This run uses the IHP SG13G2 PDK with a modified .lib file. The gates' delay, capacitance and power values were changed, so the results differ from those of the original IHP SG13G2. The other PDK files (.lef, .gds, wire RC) are unchanged.

File: src/rtl/subleq_pkg.sv
// subleq_pkg: shared widths, halt target and sequencer state encoding for the SUBLEQ controller
package subleq_pkg;
  localparam int WORD_W = 8;
  localparam logic [WORD_W-1:0] HALT_ADDR = 8'hFF;
  typedef enum logic [2:0] {
    IDLE = 3'd0,
    F_A  = 3'd1,
    F_B  = 3'd2,
    F_C  = 3'd3,
    RD_A = 3'd4,
    RD_B = 3'd5,
    EXEC = 3'd6,
    HALT = 3'd7
  } state_t;
endpackage

File: src/rtl/mux_2x1.sv
// mux_2x1: byte-wide 2:1 select, sel=1 picks a
module mux_2x1
  import subleq_pkg::*;
(
  input  logic [WORD_W-1:0] a,
  input  logic [WORD_W-1:0] b,
  input  logic              sel,
  output logic [WORD_W-1:0] out_port
);
  assign out_port = sel ? a : b;
endmodule

File: src/rtl/subleq_ctrl.sv
// subleq_ctrl: SUBLEQ fetch/execute sequencer driving a single-port memory and the next-PC mux
module subleq_ctrl
  import subleq_pkg::*;
(
  input  logic              clk,
  input  logic              rst,
  input  logic              run,
  input  logic [WORD_W-1:0] mem_rdata,
  output logic [WORD_W-1:0] mem_addr,
  output logic              mem_re,
  output logic              mem_we,
  output logic [WORD_W-1:0] mem_wdata,
  output logic [WORD_W-1:0] pc,
  output logic              halted,
  output logic              instr_done
);
  state_t state;
  logic [WORD_W-1:0] a, b, c, op_a, diff, pc_next;
  logic leq;
  // mem[b] arrives in EXEC, so the write data and branch decision are combinational there
  always_comb begin
    diff = mem_rdata - op_a;
    leq  = diff[WORD_W-1] | (diff == '0);
  end
  assign mem_wdata = (state == EXEC) ? diff : '0;
  mux_2x1 u_mux (
    .a       (c),
    .b       (pc + WORD_W'(3)),
    .sel     (leq),
    .out_port(pc_next)
  );
  always_ff @(posedge clk or posedge rst) begin
    if (rst) begin
      state      <= IDLE;
      pc         <= '0;
      a          <= '0;
      b          <= '0;
      c          <= '0;
      op_a       <= '0;
      mem_addr   <= '0;
      mem_re     <= 1'b0;
      mem_we     <= 1'b0;
      halted     <= 1'b0;
      instr_done <= 1'b0;
    end else begin
      mem_re     <= 1'b0;
      mem_we     <= 1'b0;
      instr_done <= 1'b0;
      // strobes and address are set up one edge ahead of the state that owns them
      case (state)
        IDLE: if (run) begin
          state    <= F_A;
          mem_re   <= 1'b1;
          mem_addr <= pc;
        end
        F_A: begin
          state    <= F_B;
          mem_re   <= 1'b1;
          mem_addr <= pc + WORD_W'(1);
        end
        F_B: begin
          a        <= mem_rdata;
          state    <= F_C;
          mem_re   <= 1'b1;
          mem_addr <= pc + WORD_W'(2);
        end
        F_C: begin
          b        <= mem_rdata;
          state    <= RD_A;
          mem_re   <= 1'b1;
          mem_addr <= a;
        end
        RD_A: begin
          c        <= mem_rdata;
          state    <= RD_B;
          mem_re   <= 1'b1;
          mem_addr <= b;
        end
        RD_B: begin
          op_a       <= mem_rdata;
          state      <= EXEC;
          mem_we     <= 1'b1;
          instr_done <= 1'b1;
        end
        EXEC: begin
          pc <= pc_next;
          if (leq && c == HALT_ADDR) begin
            state  <= HALT;
            halted <= 1'b1;
          end else if (run) begin
            state    <= F_A;
            mem_re   <= 1'b1;
            mem_addr <= pc_next;
          end else begin
            state <= IDLE;
          end
        end
        HALT: state <= HALT;
      endcase
    end
  end
endmodule

File: config.mk
export PLATFORM = ihp-sg13g2
export DESIGN_NAME = subleq_ctrl
export DESIGN_NICKNAME = d
export VERILOG_FILES = /design/src/rtl/subleq_pkg.sv /design/src/rtl/mux_2x1.sv /design/src/rtl/subleq_ctrl.sv
export SDC_FILE = /design/constraint.sdc
export NUM_CORES = 1
export LEC_CHECK = 0
export ABC_AREA = 1
export ABC_CLOCK_PERIOD_IN_PS = 2670
export BUFFER_PORTS_ARGS = -buffer_cell sg13g2_buf_2
export CORE_MARGIN = 35
export CORE_UTILIZATION = 60
export CTS_BUF_LIST = sg13g2_buf_8
export CTS_CLUSTER_DIAMETER = 50
export DETAILED_ROUTE_END_ITERATION = 7
export LIB_FILES = /design/modified/sg13g2_stdcell_typ_1p20V_25C.lib
export PLACE_DENSITY = 0.84
export SYNTH_ARGS = -nofsm -noshare
export SYNTH_HDL_FRONTEND = slang
export SYNTH_SLANG_ARGS = --single-unit
File: constraint.sdc
create_clock -name clk -period 2.67 [get_ports clk]
set_input_delay 0.534 -clock clk [delete_from_list [all_inputs] [get_ports clk]]
set_output_delay 0.534 -clock clk [all_outputs]
set_load 0.1 [all_outputs]
File: ihp-sg13g2_excerpts/config.mk
# From ihp-sg13g2/config.mk (excerpt)
# A value set with ?= is a default, which the design's own settings replace.
export DONT_USE_CELLS += \
sg13g2_lgcp_1 \
sg13g2_sighold \
sg13g2_slgcp_1 \
sg13g2_dfrbp_2
export IO_PLACER_V ?= Metal2
export IO_PLACER_H ?= Metal3
export CORE_MARGIN ?= 17.5
export PLACE_DENSITY ?= 0.65
export MIN_ROUTING_LAYER    ?= Metal2
export MAX_ROUTING_LAYER    ?= Metal5
File: ihp-sg13g2_excerpts/tech.lef
# From ihp-sg13g2/lef/sg13g2_tech.lef (excerpt)
LAYER Metal2
  TYPE ROUTING ;
  DIRECTION VERTICAL ;
  PITCH 0.48 ;
  WIDTH 0.20 ;
END Metal2
LAYER Metal3
  TYPE ROUTING ;
  DIRECTION HORIZONTAL ;
  PITCH 0.42 ;
  WIDTH 0.20 ;
END Metal3
LAYER Metal4
  TYPE ROUTING ;
  DIRECTION VERTICAL ;
  PITCH 0.48 ;
  WIDTH 0.20 ;
END Metal4
LAYER Metal5
  TYPE ROUTING ;
  DIRECTION HORIZONTAL ;
  PITCH 0.42 ;
  WIDTH 0.20 ;
END Metal5
# From ihp-sg13g2/lef/sg13g2_stdcell.lef (excerpt)
SITE CoreSite
  CLASS CORE ;
  SIZE 0.48 BY 3.78 ;
END CoreSite
File: ihp-sg13g2_excerpts/setRC.tcl
# From ihp-sg13g2/setRC.tcl (excerpt)
# kohm/um and pF/um, for estimates until the routed wires are extracted.
set_layer_rc -layer Metal2 -resistance 2.53519E-03 -capacitance 1.69121E-04
set_layer_rc -layer Metal3 -resistance 1.54329E-03 -capacitance 1.82832E-04
set_layer_rc -layer Metal4 -resistance 6.31424E-04 -capacitance 1.66454E-04
set_layer_rc -layer Metal5 -resistance 6.84051E-04 -capacitance 8.57431E-05
set_wire_rc -signal -resistance 2.07259E-03 -capacitance 1.73072E-04
set_wire_rc -clock -resistance 2.48603E-03 -capacitance 1.44812E-04
File: ihp-sg13g2_excerpts/modified/cells.lib
/* modified .lib (not the original values) */
/* Excerpt of the modified library that the flow read. It holds, for a selection of cell families,
   the type with the most total area after synthesis (run 1). Some cells of the worst setup path
   after synthesis (run 1) are included. Delay tables are given for some arcs of that path, cut to
   the rows and columns near its slews and loads. Further tables are examples, with their first few
   index points only. Everything else is left out. */
/* /design/modified/sg13g2_stdcell_typ_1p20V_25C.lib (modified) */
library (sg13g2_stdcell_typ_1p20V_25C) {
  delay_model : table_lookup;
  capacitive_load_unit (1,pf);
  leakage_power_unit : "1pW";
  time_unit : "1ns";
  voltage_unit : "1V";
  input_threshold_pct_fall : 50;
  input_threshold_pct_rise : 50;
  nom_voltage : 1.2;
  output_threshold_pct_fall : 50;
  output_threshold_pct_rise : 50;
  slew_lower_threshold_pct_fall : 20;
  slew_lower_threshold_pct_rise : 20;
  slew_upper_threshold_pct_fall : 80;
  slew_upper_threshold_pct_rise : 80;
  power_lut_template (POWER_7x7ds1) {
    variable_1 : input_transition_time;
    variable_2 : total_output_net_capacitance;
  }
  lu_table_template (TIMING_DELAY_7x7ds1) {
    variable_1 : input_net_transition;
    variable_2 : total_output_net_capacitance;
  }
  power_lut_template (passive_POWER_7x1ds1) {
    variable_1 : input_transition_time;
  }
  cell (sg13g2_a21o_1) {
    area : 12.7008;
    cell_leakage_power : 161.462;
    pin (X) {
      direction : "output";
      function : "((A1*A2)+B1)";
      max_capacitance : 0.3;
      timing () {
        related_pin : "A1";
        timing_sense : positive_unate;
        timing_type : combinational;
        cell_rise (TIMING_DELAY_7x7ds1) {
          index_1 ("0.0186, 0.0966");
          index_2 ("0.001, 0.0234, 0.039");
          values ( \
            "0.125191, 0.234763, 0.302983", \
            "0.180797, 0.290561, 0.358749" \
          );
        }
      }
    }
    pin (A1) {
      direction : "input";
      capacitance : 0.00323392;
    }
    pin (A2) {
      direction : "input";
      capacitance : 0.00334073;
    }
    pin (B1) {
      direction : "input";
      capacitance : 0.00313164;
    }
  }
  cell (sg13g2_and2_1) {
    area : 9.072;
    cell_leakage_power : 127.977;
    pin (X) {
      direction : "output";
      function : "(A*B)";
      max_capacitance : 0.3;
      timing () {
        related_pin : "A";
        timing_sense : positive_unate;
        timing_type : combinational;
        cell_rise (TIMING_DELAY_7x7ds1) {
          index_1 ("0.0186, 0.0966");
          index_2 ("0.001, 0.0234");
          values ( \
            "0.0689494, 0.140485", \
            "0.102427, 0.174975" \
          );
        }
      }
    }
    pin (A) {
      direction : "input";
      capacitance : 0.0030765;
    }
    pin (B) {
      direction : "input";
      capacitance : 0.00306871;
    }
  }
  cell (sg13g2_buf_1) {
    area : 7.2576;
    cell_leakage_power : 209.602;
    pin (X) {
      direction : "output";
      function : "A";
      max_capacitance : 0.3;
      timing () {
        related_pin : "A";
        timing_sense : positive_unate;
        timing_type : combinational;
        cell_rise (TIMING_DELAY_7x7ds1) {
          index_1 ("0.3294, 0.6408");
          index_2 ("0.0234, 0.039, 0.0648");
          values ( \
            "0.210812, 0.256033, 0.330509", \
            "0.258968, 0.303802, 0.378182" \
          );
        }
      }
    }
    pin (A) {
      direction : "input";
      capacitance : 0.00226339;
    }
  }
  cell (sg13g2_dfrbpq_1) {
    area : 48.9888;
    cell_leakage_power : 556.462;
    pin (Q) {
      direction : "output";
      function : "IQ";
      max_capacitance : 0.3;
      timing () {
        related_pin : "CLK";
        timing_sense : non_unate;
        timing_type : rising_edge;
        cell_rise (TIMING_DELAY_7x7ds1) {
          index_1 ("0.0186, 0.0966");
          index_2 ("0.001, 0.0234");
          values ( \
            "0.137555, 0.194969", \
            "0.170617, 0.228538" \
          );
        }
      }
    }
    pin (CLK) {
      direction : "input";
      capacitance : 0.00332362;
      internal_power () {
        rise_power (passive_POWER_7x1ds1) {
          index_1 ("0.0186, 0.0966, 0.174");
          values ( \
            "0.012041, 0.0116199, 0.0116487" \
          );
        }
      }
    }
    pin (D) {
      direction : "input";
      capacitance : 0.00170354;
    }
    pin (RESET_B) {
      direction : "input";
      capacitance : 0.00610399;
    }
    ff (IQ,IQN) {
      clear : "RESET_B'";
      clocked_on : "CLK";
      next_state : "D";
    }
  }
  cell (sg13g2_inv_1) {
    area : 5.4432;
    cell_leakage_power : 67.4134;
    pin (Y) {
      direction : "output";
      function : "!(A)";
      max_capacitance : 0.3;
      timing () {
        related_pin : "A";
        timing_sense : negative_unate;
        timing_type : combinational;
        cell_fall (TIMING_DELAY_7x7ds1) {
          index_1 ("0.0186, 0.0966");
          index_2 ("0.001, 0.0234");
          values ( \
            "0.0266443, 0.0966786", \
            "0.0531768, 0.157919" \
          );
        }
      }
    }
    pin (A) {
      direction : "input";
      capacitance : 0.00309685;
    }
  }
  cell (sg13g2_mux2_1) {
    area : 18.144;
    cell_leakage_power : 364.582;
    pin (X) {
      direction : "output";
      function : "(!S*A0)+(S*A1)";
      max_capacitance : 0.3;
      timing () {
        related_pin : "A0";
        timing_sense : positive_unate;
        timing_type : combinational;
        cell_rise (TIMING_DELAY_7x7ds1) {
          index_1 ("0.0186, 0.0966, 0.174");
          index_2 ("0.001, 0.0234");
          values ( \
            "0.0917597, 0.173782", \
            "0.133007, 0.215416", \
            "0.161076, 0.244522" \
          );
        }
      }
    }
    pin (A0) {
      direction : "input";
      capacitance : 0.00300299;
    }
    pin (A1) {
      direction : "input";
      capacitance : 0.00311538;
    }
    pin (S) {
      direction : "input";
      capacitance : 0.00545433;
    }
  }
  cell (sg13g2_nand2_1) {
    area : 7.2576;
    cell_leakage_power : 113.744;
    pin (Y) {
      direction : "output";
      function : "!(A*B)";
      max_capacitance : 0.3;
      timing () {
        related_pin : "A";
        timing_sense : negative_unate;
        timing_type : combinational;
        cell_rise (TIMING_DELAY_7x7ds1) {
          index_1 ("0.0186, 0.0966");
          index_2 ("0.001, 0.0234, 0.039");
          values ( \
            "0.0218093, 0.0833859, 0.124892", \
            "0.0419574, 0.124332, 0.167319" \
          );
        }
      }
      internal_power () {
        related_pin : "B";
        rise_power (POWER_7x7ds1) {
          index_1 ("0.0186, 0.0966, 0.174");
          index_2 ("0.001, 0.0234, 0.039");
          values ( \
            "0.00126598, 0.00136173, 0.00134571", \
            "0.00116697, 0.00127338, 0.00127676", \
            "0.00124248, 0.00123336, 0.00125745" \
          );
        }
      }
    }
    pin (A) {
      direction : "input";
      capacitance : 0.00308795;
    }
    pin (B) {
      direction : "input";
      capacitance : 0.00318659;
    }
  }
  cell (sg13g2_nor2_1) {
    area : 7.2576;
    cell_leakage_power : 87.8989;
    pin (Y) {
      direction : "output";
      function : "!(A+B)";
      max_capacitance : 0.3;
    }
    pin (A) {
      direction : "input";
      capacitance : 0.00255417;
    }
    pin (B) {
      direction : "input";
      capacitance : 0.00245201;
    }
  }
  cell (sg13g2_nor2b_1) {
    area : 9.072;
    pin (Y) {
      direction : "output";
      function : "!(A+!B_N)";
      max_capacitance : 0.3;
      timing () {
        related_pin : "B_N";
        timing_sense : positive_unate;
        timing_type : combinational;
        cell_rise (TIMING_DELAY_7x7ds1) {
          index_1 ("0.0186, 0.0966, 0.174");
          index_2 ("0.0648, 0.108, 0.18");
          values ( \
            "0.728247, 1.13839, 1.82058", \
            "0.784697, 1.1948, 1.87848", \
            "0.820693, 1.23105, 1.9138" \
          );
        }
      }
    }
    pin (A) {
      direction : "input";
      capacitance : 0.00245572;
    }
    pin (B_N) {
      direction : "input";
      capacitance : 0.00190338;
    }
  }
  cell (sg13g2_nor3_2) {
    area : 16.3296;
    pin (Y) {
      direction : "output";
      function : "!(A+B+C)";
      max_capacitance : 0.6;
      timing () {
        related_pin : "B";
        timing_sense : negative_unate;
        timing_type : combinational;
        cell_rise (TIMING_DELAY_7x7ds1) {
          index_1 ("0.0186, 0.0966, 0.174");
          index_2 ("0.001, 0.0468");
          values ( \
            "0.106751, 0.444502", \
            "0.147252, 0.492505", \
            "0.171278, 0.535714" \
          );
        }
      }
    }
    pin (A) {
      direction : "input";
      capacitance : 0.00483814;
    }
    pin (B) {
      direction : "input";
      capacitance : 0.00483151;
    }
    pin (C) {
      direction : "input";
      capacitance : 0.00468035;
    }
  }
  cell (sg13g2_o21ai_1) {
    area : 9.072;
    cell_leakage_power : 215.288;
    pin (Y) {
      direction : "output";
      function : "!((A1+A2)*B1)";
      max_capacitance : 0.3;
      timing () {
        related_pin : "A1";
        timing_sense : negative_unate;
        timing_type : combinational;
        cell_rise (TIMING_DELAY_7x7ds1) {
          index_1 ("0.0186, 0.0966, 0.174");
          index_2 ("0.001, 0.0234");
          values ( \
            "0.0608258, 0.203501", \
            "0.086767, 0.232989", \
            "0.103634, 0.258226" \
          );
        }
      }
      internal_power () {
        related_pin : "B1";
        rise_power (POWER_7x7ds1) {
          index_1 ("0.0186, 0.0966");
          index_2 ("0.001, 0.0234, 0.039");
          values ( \
            "0.00210589, 0.0027445, 0.00273502", \
            "0.00191518, 0.002451, 0.00249946" \
          );
        }
      }
    }
    pin (A1) {
      direction : "input";
      capacitance : 0.0028321;
    }
    pin (A2) {
      direction : "input";
      capacitance : 0.0028061;
    }
    pin (B1) {
      direction : "input";
      capacitance : 0.00269609;
    }
  }
  cell (sg13g2_or2_1) {
    area : 9.072;
    cell_leakage_power : 126.385;
    pin (X) {
      direction : "output";
      function : "(A+B)";
      max_capacitance : 0.3;
      timing () {
        related_pin : "A";
        timing_sense : positive_unate;
        timing_type : combinational;
        cell_rise (TIMING_DELAY_7x7ds1) {
          index_1 ("0.0186, 0.0966");
          index_2 ("0.001, 0.0234, 0.039");
          values ( \
            "0.059185, 0.128458, 0.174063", \
            "0.0982069, 0.168029, 0.21369" \
          );
        }
      }
    }
    pin (A) {
      direction : "input";
      capacitance : 0.00219719;
    }
    pin (B) {
      direction : "input";
      capacitance : 0.00204444;
    }
  }
  cell (sg13g2_xnor2_1) {
    area : 14.5152;
    cell_leakage_power : 171.395;
    pin (Y) {
      direction : "output";
      function : "!(A^B)";
      max_capacitance : 0.3;
      timing () {
        related_pin : "A";
        timing_sense : non_unate;
        timing_type : combinational;
        cell_rise (TIMING_DELAY_7x7ds1) {
          index_1 ("0.0186, 0.0966, 0.174");
          index_2 ("0.001, 0.0234");
          values ( \
            "0.0750666, 0.257253", \
            "0.113074, 0.301645", \
            "0.136685, 0.339986" \
          );
        }
      }
    }
    pin (A) {
      direction : "input";
      capacitance : 0.00477852;
    }
    pin (B) {
      direction : "input";
      capacitance : 0.00432506;
    }
  }
}
# results with the modified .lib
## The excerpt's cells in the synthesized netlist (run 1)

Cells by type:

| library cell | count | total area (µm²) |
|---|---|---|
| dfrbpq_1 | 54 | 2,645.4 |
| nand2_1 | 96 | 696.7 |
| o21ai_1 | 61 | 553.4 |
| inv_1 | 66 | 359.3 |
| xnor2_1 | 14 | 203.2 |
| buf_1 | 10 | 72.6 |
| a21o_1 | 3 | 38.1 |
| mux2_1 | 2 | 36.3 |
| nor2_1 | 5 | 36.3 |
| nor3_2 | 1 | 16.3 |
| and2_1 | 1 | 9.1 |
| nor2b_1 | 1 | 9.1 |
| or2_1 | 1 | 9.1 |
| other types (15) | 85 | 890.9 |
| all cells | 400 | 5,575.7 |

## Slew, load and delay along the worst setup path after synthesis (run 1)

Ideal clock, no wire load.

| start of the path | value |
|---|---|
| kind | register -> output |
| launch clock arrival | 0.0000 ns |

Arc by arc:

| library cell | arc | edge in and out | input transition (ns) | output load (pF) | cell delay (ns) |
|---|---|---|---|---|---|
| dfrbpq_1 | CLK->Q | rise->rise | 0.0000 | 0.0096 | 0.1517 |
| inv_1 | A->Y | rise->fall | 0.0442 | 0.0198 | 0.1035 |
| nor3_2 | B->Y | fall->rise | 0.0926 | 0.0285 | 0.3524 |
| buf_1 | A->X | rise->rise | 0.3547 | 0.0308 | 0.2363 |
| nor2b_1 | B_N->Y | rise->rise | 0.1413 | 0.1000 | 1.1398 |

| at the end point | value |
|---|---|
| arrival | 1.9836 ns |
| required time | 2.1360 ns |
| slack | 0.1524 ns |

# results with the modified .lib
==> results of run 1 <==
## layout make-up
cell class	instances	share of cell area, %
clock buffer	9	3.43
timing repair buffer	65	8.77
sequential	54	42.8
clock inverter	2	0.176
inverter	69	6.28
multi-input combinational	264	38.6
## flip-flops by register name, summed over array words and instances (netlist names)
register	cells
halted	1
instr_done	1
pc	8
mem_addr	8
op_a	8
c	8
b	8
mem_re	1
state	3
a	8
## power by group
part           switching [mW]  internal, mW
clock                   0.206         0.310
combinational            1.32         0.524
sequential              0.179          1.80
total                    1.71          2.63
## kinds of logic (layout without fill, tap and decap cells)
kind of cell    count (synthesis)  after routing  synth area share, %
xor+xnor                       15             15                 3.90
buf+inv                        82            145                 9.76
simple gates                  179            179                 26.8
compound gates                 68             68                 11.5
mux                             2              2                0.651
flops                          54             54                 47.4
## synth_stat cells, drive strengths merged
master | n | area [µm²]
a21o | 3 | 38.1
a21oi | 2 | 18.1
a221oi | 2 | 29.0
and2 | 1 | 9.07
buf | 13 | 156
dfrbpq | 54 | 2650
inv | 69 | 388
mux2 | 2 | 36.3
nand2 | 109 | 838
nand2b | 12 | 109
nand3 | 37 | 336
nand3b | 3 | 38.1
nand4 | 5 | 54.4
nor2 | 5 | 36.3
nor2b | 1 | 9.07
nor3 | 4 | 43.5
nor4 | 1 | 10.9
o21ai | 61 | 553
or2 | 1 | 9.07
xnor2 | 14 | 203
xor2 | 1 | 14.5
## worst min path at each step
stage,to,from,cells past startpoint
2_1_floorplan,a[4]$_DFFE_PP0P_,a[4]$_DFFE_PP0P_,2
3_3_place_gp,mem_addr[0]$_DFFE_PP0P_,mem_addr[0]$_DFFE_PP0P_,2
3_5_place_dp,b[2]$_DFFE_PP0P_,b[2]$_DFFE_PP0P_,2
4_1_cts,b[2]$_DFFE_PP0P_,b[2]$_DFFE_PP0P_,2
5_1_grt,mem_addr[4]$_DFFE_PP0P_,mem_addr[4]$_DFFE_PP0P_,2
6_report,b[2]$_DFFE_PP0P_,b[2]$_DFFE_PP0P_,2
## through the flow
step	hold slack [ns]	util (%)	cell area, µm²	instances
6_report	0.257	71.0	6190	463
3_5_place_dp	0.250	68.5	5960	452
5_1_grt	0.267	71.0	6190	463
4_1_cts	0.259	71.0	6190	463
2_1_floorplan	0.238	-	5580	400
3_3_place_gp	0.245	68.5	5960	452
## critical path, cell delays in order
cell and delay, ns:
buf_2 0.08, inv_4 0.05, nand2_2 0.04, inv_2 0.04
o21ai_1 0.12, nand2_2 0.08, nand2_2 0.05, nand2_2 0.05
nand2_2 0.04, nand2_1 0.06, nand2_2 0.05, nand2_2 0.05
nand2_1 0.05, nand2_2 0.07, nand3_1 0.07, nand3_1 0.09
inv_1 0.05, buf_2 0.23
## placed cells by master, fill, tap and decap left out, types with 2 or more instances in the layout
cell type | synthesis | layout
nand2_1 | 96 | 96
inv_1 | 66 | 68
o21ai_1 | 61 | 61
dfrbpq_1 | 54 | 54
buf_2 | 0 | 39
nand3_1 | 37 | 37
buf_1 | 10 | 26
xnor2_1 | 14 | 14
nand2_2 | 13 | 13
nand2b_1 | 12 | 12
buf_8 | 1 | 9
nor2_1 | 5 | 5
nand4_1 | 5 | 5
nand3b_1 | 3 | 3
nor3_1 | 3 | 3
a21o_1 | 3 | 3
inv_4 | 2 | 2
mux2_1 | 2 | 2
a21oi_1 | 2 | 2
a221oi_1 | 2 | 2
## metal layers
layer	GRT usage [%]	up-vias	share of wire, %
Metal4	0.141	0	5.8
Metal1	-	1439	-
Metal3	8.75	110	48
Metal2	11.7	1239	46
Metal5	0	-	0
==> flow_summary.ini, run 1 <==
[run]
drv_cap = 0

[worst_setup_path]
cp.required_ns = 2.14
crit_fanout = 4
r2r-start = pc[0]$_DFFE_PP0P_
endpoint = mem_wdata[7]
rrSetupSlack_ns = 0.75
r2r_end = mem_addr[6]$_DFFE_PP0P_
crit_arrival_ns = 1.80
r2r_cells = 13
path_class = input pin to output port
start_kind = input pin
crit_path_start = mem_rdata[0]
end_kind = output port

[synth]
synth-seq-cells = 54
synth_cells = 400
yosysWarnings = 1
syn_nets = 411
ys_seq_area_share_pct = 47.4
synth_area_um2 = 5580
ys_types = 28
synth.avg_cell_area_um2 = 13.9

[sta]
setup_viol = 0
maxSlewViolCount = 0
fmax_mhz = 428
drv_fanout = 0
tns_ns = 0
skew_ns = 0.00271
grt_setup_unrepaired = no
fin_crit_ns = 2.34
worstMarginPinSlew_ns = 0.617
relSlewSlack_pct = 75.4
hold_viol_final = 0
period_share_pct = 87.5
layout_setup_ws_ns = 0.334

[floorplanning]
start_util_pct = 64.0
floorplan.die_area_um2 = 27700
pin_count = 39
die_h_um = 166
rows = 24
core_um2 = 8710
tap_cells = 0
die_w_um = 166

[power]
power_mw = 4.34
peakVddDrop_uv = 7570
p_leak_nw = 255
power_density_nw_per_um2 = 702

[clock_tree]
numCtsBuffers = 9
path_clk_slew_ns = 0.03
cts.repair.resized = 0
clockBufferDepth = 2
cts_tree = built
postCtsSetupBuffers = 0
clock-sinks = 54
h-tree-depth = 3
ctsHoldBuffers = 0
clkLatencyLatePin_ns = 0.18
cts_root_buf = buf_8

[outcome]
status = completed

[cells_and_area]
multi_input_area_um2 = 2390
drive_above_1_share_pct = 14.0
num_antenna_cells = 0
regArea_um2 = 2650
synthToLayoutAreaGrowth_pct = 10.9
n_fill_cell = 436
final_nets = 474

[place]
gp_congestion = 0.500
pre_cts_slack_ns = 0.313
post-dp-hpwl_um = 8510
port_buffers = 38

[drt]
drc = 0
antenna_left = 0
viasPerCell = 6.02
wl_per_cell_um = 22.9
via_count = 2788
wl_metal2_um = 4900
metal4_length_um = 612
metal3_wirelength_um = 5100
drt_iter0_drc = 248
firstDrtPassIters = 4
wirelength_um = 10600

[global_routing]
grt_pass1_wl_um = 16600
antenna_found_initial = 0
grt_pass1_vias = 2699
grt_max_degree = 9
track_usage_pct = 5.07
gr-total-overflow = 0

[worst_hold_path]
hold_class = register to register
(Power assumes the default switching activity.)
==> run 2: changes to the inputs <==
--- a/config.mk
+++ b/config.mk
@@ -14,7 +14,7 @@
 export CTS_CLUSTER_DIAMETER = 50
 export DETAILED_ROUTE_END_ITERATION = 7
 export LIB_FILES = /design/modified/sg13g2_stdcell_typ_1p20V_25C.lib
-export PLACE_DENSITY = 0.84
+export PLACE_DENSITY_LB_ADDON = 0.25
 export SYNTH_ARGS = -nofsm -noshare
 export SYNTH_HDL_FRONTEND = slang
 export SYNTH_SLANG_ARGS = --single-unit
# results with the modified .lib
==> run 2 against run 1 <==
Effect of this change:
- final cell count unchanged
- total power decreased by 0.22%
- sequential share of layout area unchanged
- via count down 3.4%
- flip-flop and latch count unchanged
- sequential power barely moved
- critical path type unchanged
- largest cell class unchanged
- highest routed layer unchanged
==> flow_summary.ini, run 2 (synthesis results as in run 1) <==
[outcome]
status = completed

[worst_hold_path]
hold_path_depth = 2
hp-start = mem_addr[1]$_DFFE_PP0P_
whs_endpoint = mem_addr[1]$_DFFE_PP0P_
hold_class = register to register

[power]
p_seq_share_pct = 45.5
power_mw = 4.33
p_int_mw = 2.63
clockPowerShare_pct = 12.0
p_leak_nw = 252
switching_power_mw = 1.70
peakVddDrop_uv = 6840
p_comb_share_pct = 42.5
swShare_pct = 39.3
power_density_nw_per_um2 = 700

[sta]
grt_setup_unrepaired = no
hold_viol_final = 0
tns_ns = 0
fmax_mhz = 424
worstMarginPinSlew_ns = 0.758
maxSlewViolCount = 0
drv_fanout = 0
skew_ns = 0.00229
setup_viol = 0
hold_ws_ns = 0.255
fin_crit_ns = 2.36
period_share_pct = 88.3
relSlewSlack_pct = 69.8

[cells_and_area]
fin_area_um2 = 6190
final_common_cell = nand2_1
n_fill_cell = 440
final_cell_mix = nand2_1, inv_1, o21ai_1
num_antenna_cells = 0
final_util_pct = 71.0
synthToLayoutAreaGrowth_pct = 10.9
drive_above_1_share_pct = 14.0
final_nets = 474

[global_routing]
track_usage_pct = 5.06
antenna_found_initial = 0
grt_pass1_wl_um = 16500
grt_pass1_vias = 2713
grt_max_degree = 9
gr-total-overflow = 0

[drt]
via_count = 2692
wl_per_cell_um = 22.5
drc = 0
firstDrtPassIters = 4
antenna_left = 0
wirelength_um = 10400
drt_iter0_drc = 181
viasPerCell = 5.81

[place]
port_buffers = 38
post-dp-hpwl_um = 8450
dpl_cell_area_um2 = 5960
gp_congestion = 0.501

[clock_tree]
numCtsBuffers = 9
path_clk_slew_ns = 0.03
clockBufferDepth = 2
cts_root_buf = buf_8
cts_tree = built
clock-sinks = 54
cts.repair.resized = 0
postCtsSetupBuffers = 0
h-tree-depth = 3
ctsHoldBuffers = 0
clkLatencyLatePin_ns = 0.18

[worst_setup_path]
cp_slowest_cell = buf_2
r2r_end = mem_addr[6]$_DFFE_PP0P_
path_class = input pin to output port
r2r_cells = 13
cp.required_ns = 2.14
cp_num_cells = 18
crit_family = simple AND/OR/NAND/NOR gates
end_kind = output port
r2r-start = pc[0]$_DFFE_PP0P_
crit_buf_inv = 5
critPathMostFrequentCell = nand2_2
rrSetupSlack_ns = 0.71
path_cells = buf_2, inv_4, nand2_2, inv_2, o21ai_1, nand2_2, nand2_2, nand2_2, nand2_2, nand2_1, nand2_2, nand2_2, nand2_1, nand2_2, nand3_1, nand3_1, inv_1, buf_2
crit_fanout = 4
crit_arrival_ns = 1.82
crit_path_start = mem_rdata[0]
start_kind = input pin
cpPeakStageDelay_ns = 0.23

[run]
drv_cap = 0

[floorplanning]
rows = 24
tap_cells = 0
die_w_um = 166
pin_count = 39
start_util_pct = 64.0
core_um2 = 8710
die_h_um = 166
floorplan.die_area_um2 = 27700
[run 2: cell counts in the layout (fill, tap and decap cells not counted)]
Identical to the previous run, type by type.
[run 2: routing by layer]
layer / up-vias / GRT usage, % / wire length (µm) / part of all wire [%]
Metal4: 0 / 0.187 / 516 / 4.9
Metal2: 1173 / 11.7 / 4910 / 47
Metal3: 72 / 8.66 / 5010 / 48
Metal1: 1447 / - / - / -
Metal5: - / 0 / 0 / 0
[run 2: layout make-up]
cell class / count / area, µm² / area share (%)
multi-input combinational: 264 / 2390 / 38.6
timing repair buffer: 65 / 543 / 8.77
clock buffer: 9 / 212 / 3.43
clock inverter: 2 / 10.9 / 0.176
sequential: 54 / 2650 / 42.8
inverter: 69 / 388 / 6.28
[run 2: worst max path at each step]
stage / endpoint
floorplan: mem_wdata[0]
global placement: mem_wdata[7]
finish: mem_wdata[7]
detailed placement: mem_addr[6]$_DFFE_PP0P_
CTS: mem_wdata[7]
global route: mem_wdata[7]
[run 2: power groups by stage]
stage	registers, mW	logic, mW	clock network [mW]
6_report	1.97	1.84	0.521
5_1_grt	2.00	2.01	0.562
4_1_cts	1.97	1.85	0.531
3_5_place_dp	1.98	1.84	0
3_3_place_gp	1.97	1.80	0
2_1_floorplan	2.35	1.08	0
[run 2: worst min-delay path, stage by stage, from the launching register on]
cell and delay [ns]:
dfrbpq_1 0.16, nand2_1 0.04, o21ai_1 0.04
[run 2: metrics by stage]
stage	setup slack (ns)	instances
final	0.312	463
after global routing	0.175	463
after CTS	0.313	463
after detailed placement	0.303	452
after global placement	0.363	452
after floorplan	0.152	400
==> run 3: changes to the inputs <==
--- a/config.mk
+++ b/config.mk
@@ -14,7 +14,7 @@
 export CTS_CLUSTER_DIAMETER = 50
 export DETAILED_ROUTE_END_ITERATION = 7
 export LIB_FILES = /design/modified/sg13g2_stdcell_typ_1p20V_25C.lib
-export PLACE_DENSITY_LB_ADDON = 0.25
+export PLACE_DENSITY_LB_ADDON = 0.3
 export SYNTH_ARGS = -nofsm -noshare
 export SYNTH_HDL_FRONTEND = slang
 export SYNTH_SLANG_ARGS = --single-unit
# results with the modified .lib
==> run 3 against run 2 <==
Effect of this change:
- first-iteration DRC count is 5.0% lower
- critical endpoint unchanged
- routed wire length is 1.4% higher
- critical path type unchanged
- worst hold slack better by 0.00065 ns
- sequential share of layout area stayed put
- cell area stayed put
- count of clock-buffer cells in the layout stayed put
- die area stayed put
- largest cell class unchanged
- total power is 0.28% higher
- flip-flop and latch count stayed put
- worst setup slack better by 0.00083 ns
==> flow_summary.ini, run 3 (synthesis results as in run 1) <==
[drt]
firstDrtPassIters = 4
antenna_left = 0
wl_per_cell_um = 22.9
viasPerCell = 5.95
drt_iter0_drc = 172
via_count = 2755
drc = 0
wirelength_um = 10600

[cells_and_area]
multi_input_area_um2 = 2390
final_common_cell = nand2_1
synthToLayoutAreaGrowth_pct = 10.9
fin_area_um2 = 6190
n_fill_cell = 440
regArea_um2 = 2650
num_antenna_cells = 0
final_cell_mix = nand2_1, inv_1, o21ai_1
drive_above_1_share_pct = 14.0
final_nets = 474

[power]
power_density_nw_per_um2 = 702
peakVddDrop_uv = 7460
p_leak_nw = 252

[sta]
setup_viol = 0
fmax_mhz = 424
worstMarginPinSlew_ns = 0.696
tns_ns = 0
relSlewSlack_pct = 72.2
drv_fanout = 0
grt_setup_unrepaired = no
maxSlewViolCount = 0
hold_viol_final = 0
period_share_pct = 88.3
fin_crit_ns = 2.36
skew_ns = 0.00313

[floorplanning]
rows = 24
tap_cells = 0
die_h_um = 166
floorplan.die_area_um2 = 27700
die_w_um = 166
core_um2 = 8710
pin_count = 39
start_util_pct = 64.0

[worst_setup_path]
crit_fanout = 4
cp.required_ns = 2.14
end_kind = output port
crit_arrival_ns = 1.82
path_class = input pin to output port
start_kind = input pin

[global_routing]
grt_most_used_layer = Metal2
grt_max_degree = 9
use_metal3_pct = 8.73
grt_pass1_wl_um = 16500
track_usage_pct = 5.10
antenna_found_initial = 0
grt_pass1_vias = 2657
grt_use_metal2_pct = 11.9
grt_util_metal4_pct = 0.109
gr-total-overflow = 0

[place]
port_buffers = 38
gp_congestion = 0.507
dpl_cell_area_um2 = 5960
post-dp-hpwl_um = 8580

[clock_tree]
postCtsSetupBuffers = 0
h-tree-depth = 3
cts_root_buf = buf_8
cts_tree = built
clock-sinks = 54
clkLatencyLatePin_ns = 0.18
clockBufferDepth = 2
numCtsBuffers = 9
path_clk_slew_ns = 0.03
cts.repair.resized = 0
ctsHoldBuffers = 0

[outcome]
status = completed

[run]
drv_cap = 0

[worst_hold_path]
hold_class = register to register
## run 3: cell counts in the layout (fill, tap and decap cells not counted)
No cell type changed its count.
## run 3: critical path, cell delays in order
cell	delay (ns)
buf_2	0.09
inv_4	0.05
nand2_2	0.04
inv_1	0.04
o21ai_1	0.12
nand2_2	0.07
nand2_2	0.05
nand2_2	0.05
nand2_2	0.04
nand2_1	0.06
nand2_2	0.05
nand2_2	0.05
nand2_1	0.05
nand2_2	0.07
nand3_1	0.07
nand3_1	0.09
inv_1	0.06
buf_2	0.23
## run 3: worst paths after layout
path	slack, ns	cells past startpoint	start	end
worst max-delay path	0.31	18	mem_rdata[1]	mem_wdata[7]
worst min-delay path	0.26	2	mem_addr[6]$_DFFE_PP0P_	mem_addr[6]$_DFFE_PP0P_
worst max register to register	0.77	20	op_a[0]$_DFFE_PP0P_	mem_addr[4]$_DFFE_PP0P_
worst min register to register	0.26	2	mem_addr[6]$_DFFE_PP0P_	mem_addr[6]$_DFFE_PP0P_
max in group asynchronous	1.43	4	rst	pc[2]$_DFFE_PP0P_
min in group asynchronous	0.66	2	rst	op_a[7]$_DFFE_PP0P_
## run 3: cell type report
class,instances,area share (%)
Clock buffer,9,3.43
Clock inverter,2,0.176
Inverter,69,6.28
Multi-Input combinational cell,264,38.6
Sequential cell,54,42.8
Timing Repair Buffer,65,8.77
## run 3: through the flow
stage          setup WS (ns)  utilization, %  power (mW)  hold WS, ns  std cells
6_report               0.312            71.0        4.34        0.256        463
5_1_grt                0.171            71.0        4.59        0.268        463
4_1_cts                0.309            71.0        4.36        0.259        463
3_5_place_dp           0.277            68.5        3.83        0.250        452
3_3_place_gp           0.385            68.5        3.77        0.247        452
2_1_floorplan          0.152               -        3.43        0.238        400
## run 3: per-layer routing
metal   part of all wire (%)  vias up  routed length [µm]
Metal5                     0        -                   0
Metal4                   5.8        0                 612
Metal3                    47       93                4980
Metal2                    47     1222                4990
Metal1                     -     1440                   -
## run 3: power breakdown
group / internal [mW] / total [mW] / switching, mW
clock network: 0.310 / 0.515 / 0.206
logic: 0.525 / 1.86 / 1.33
registers: 1.80 / 1.97 / 0.176
total: 2.63 / 4.34 / 1.71
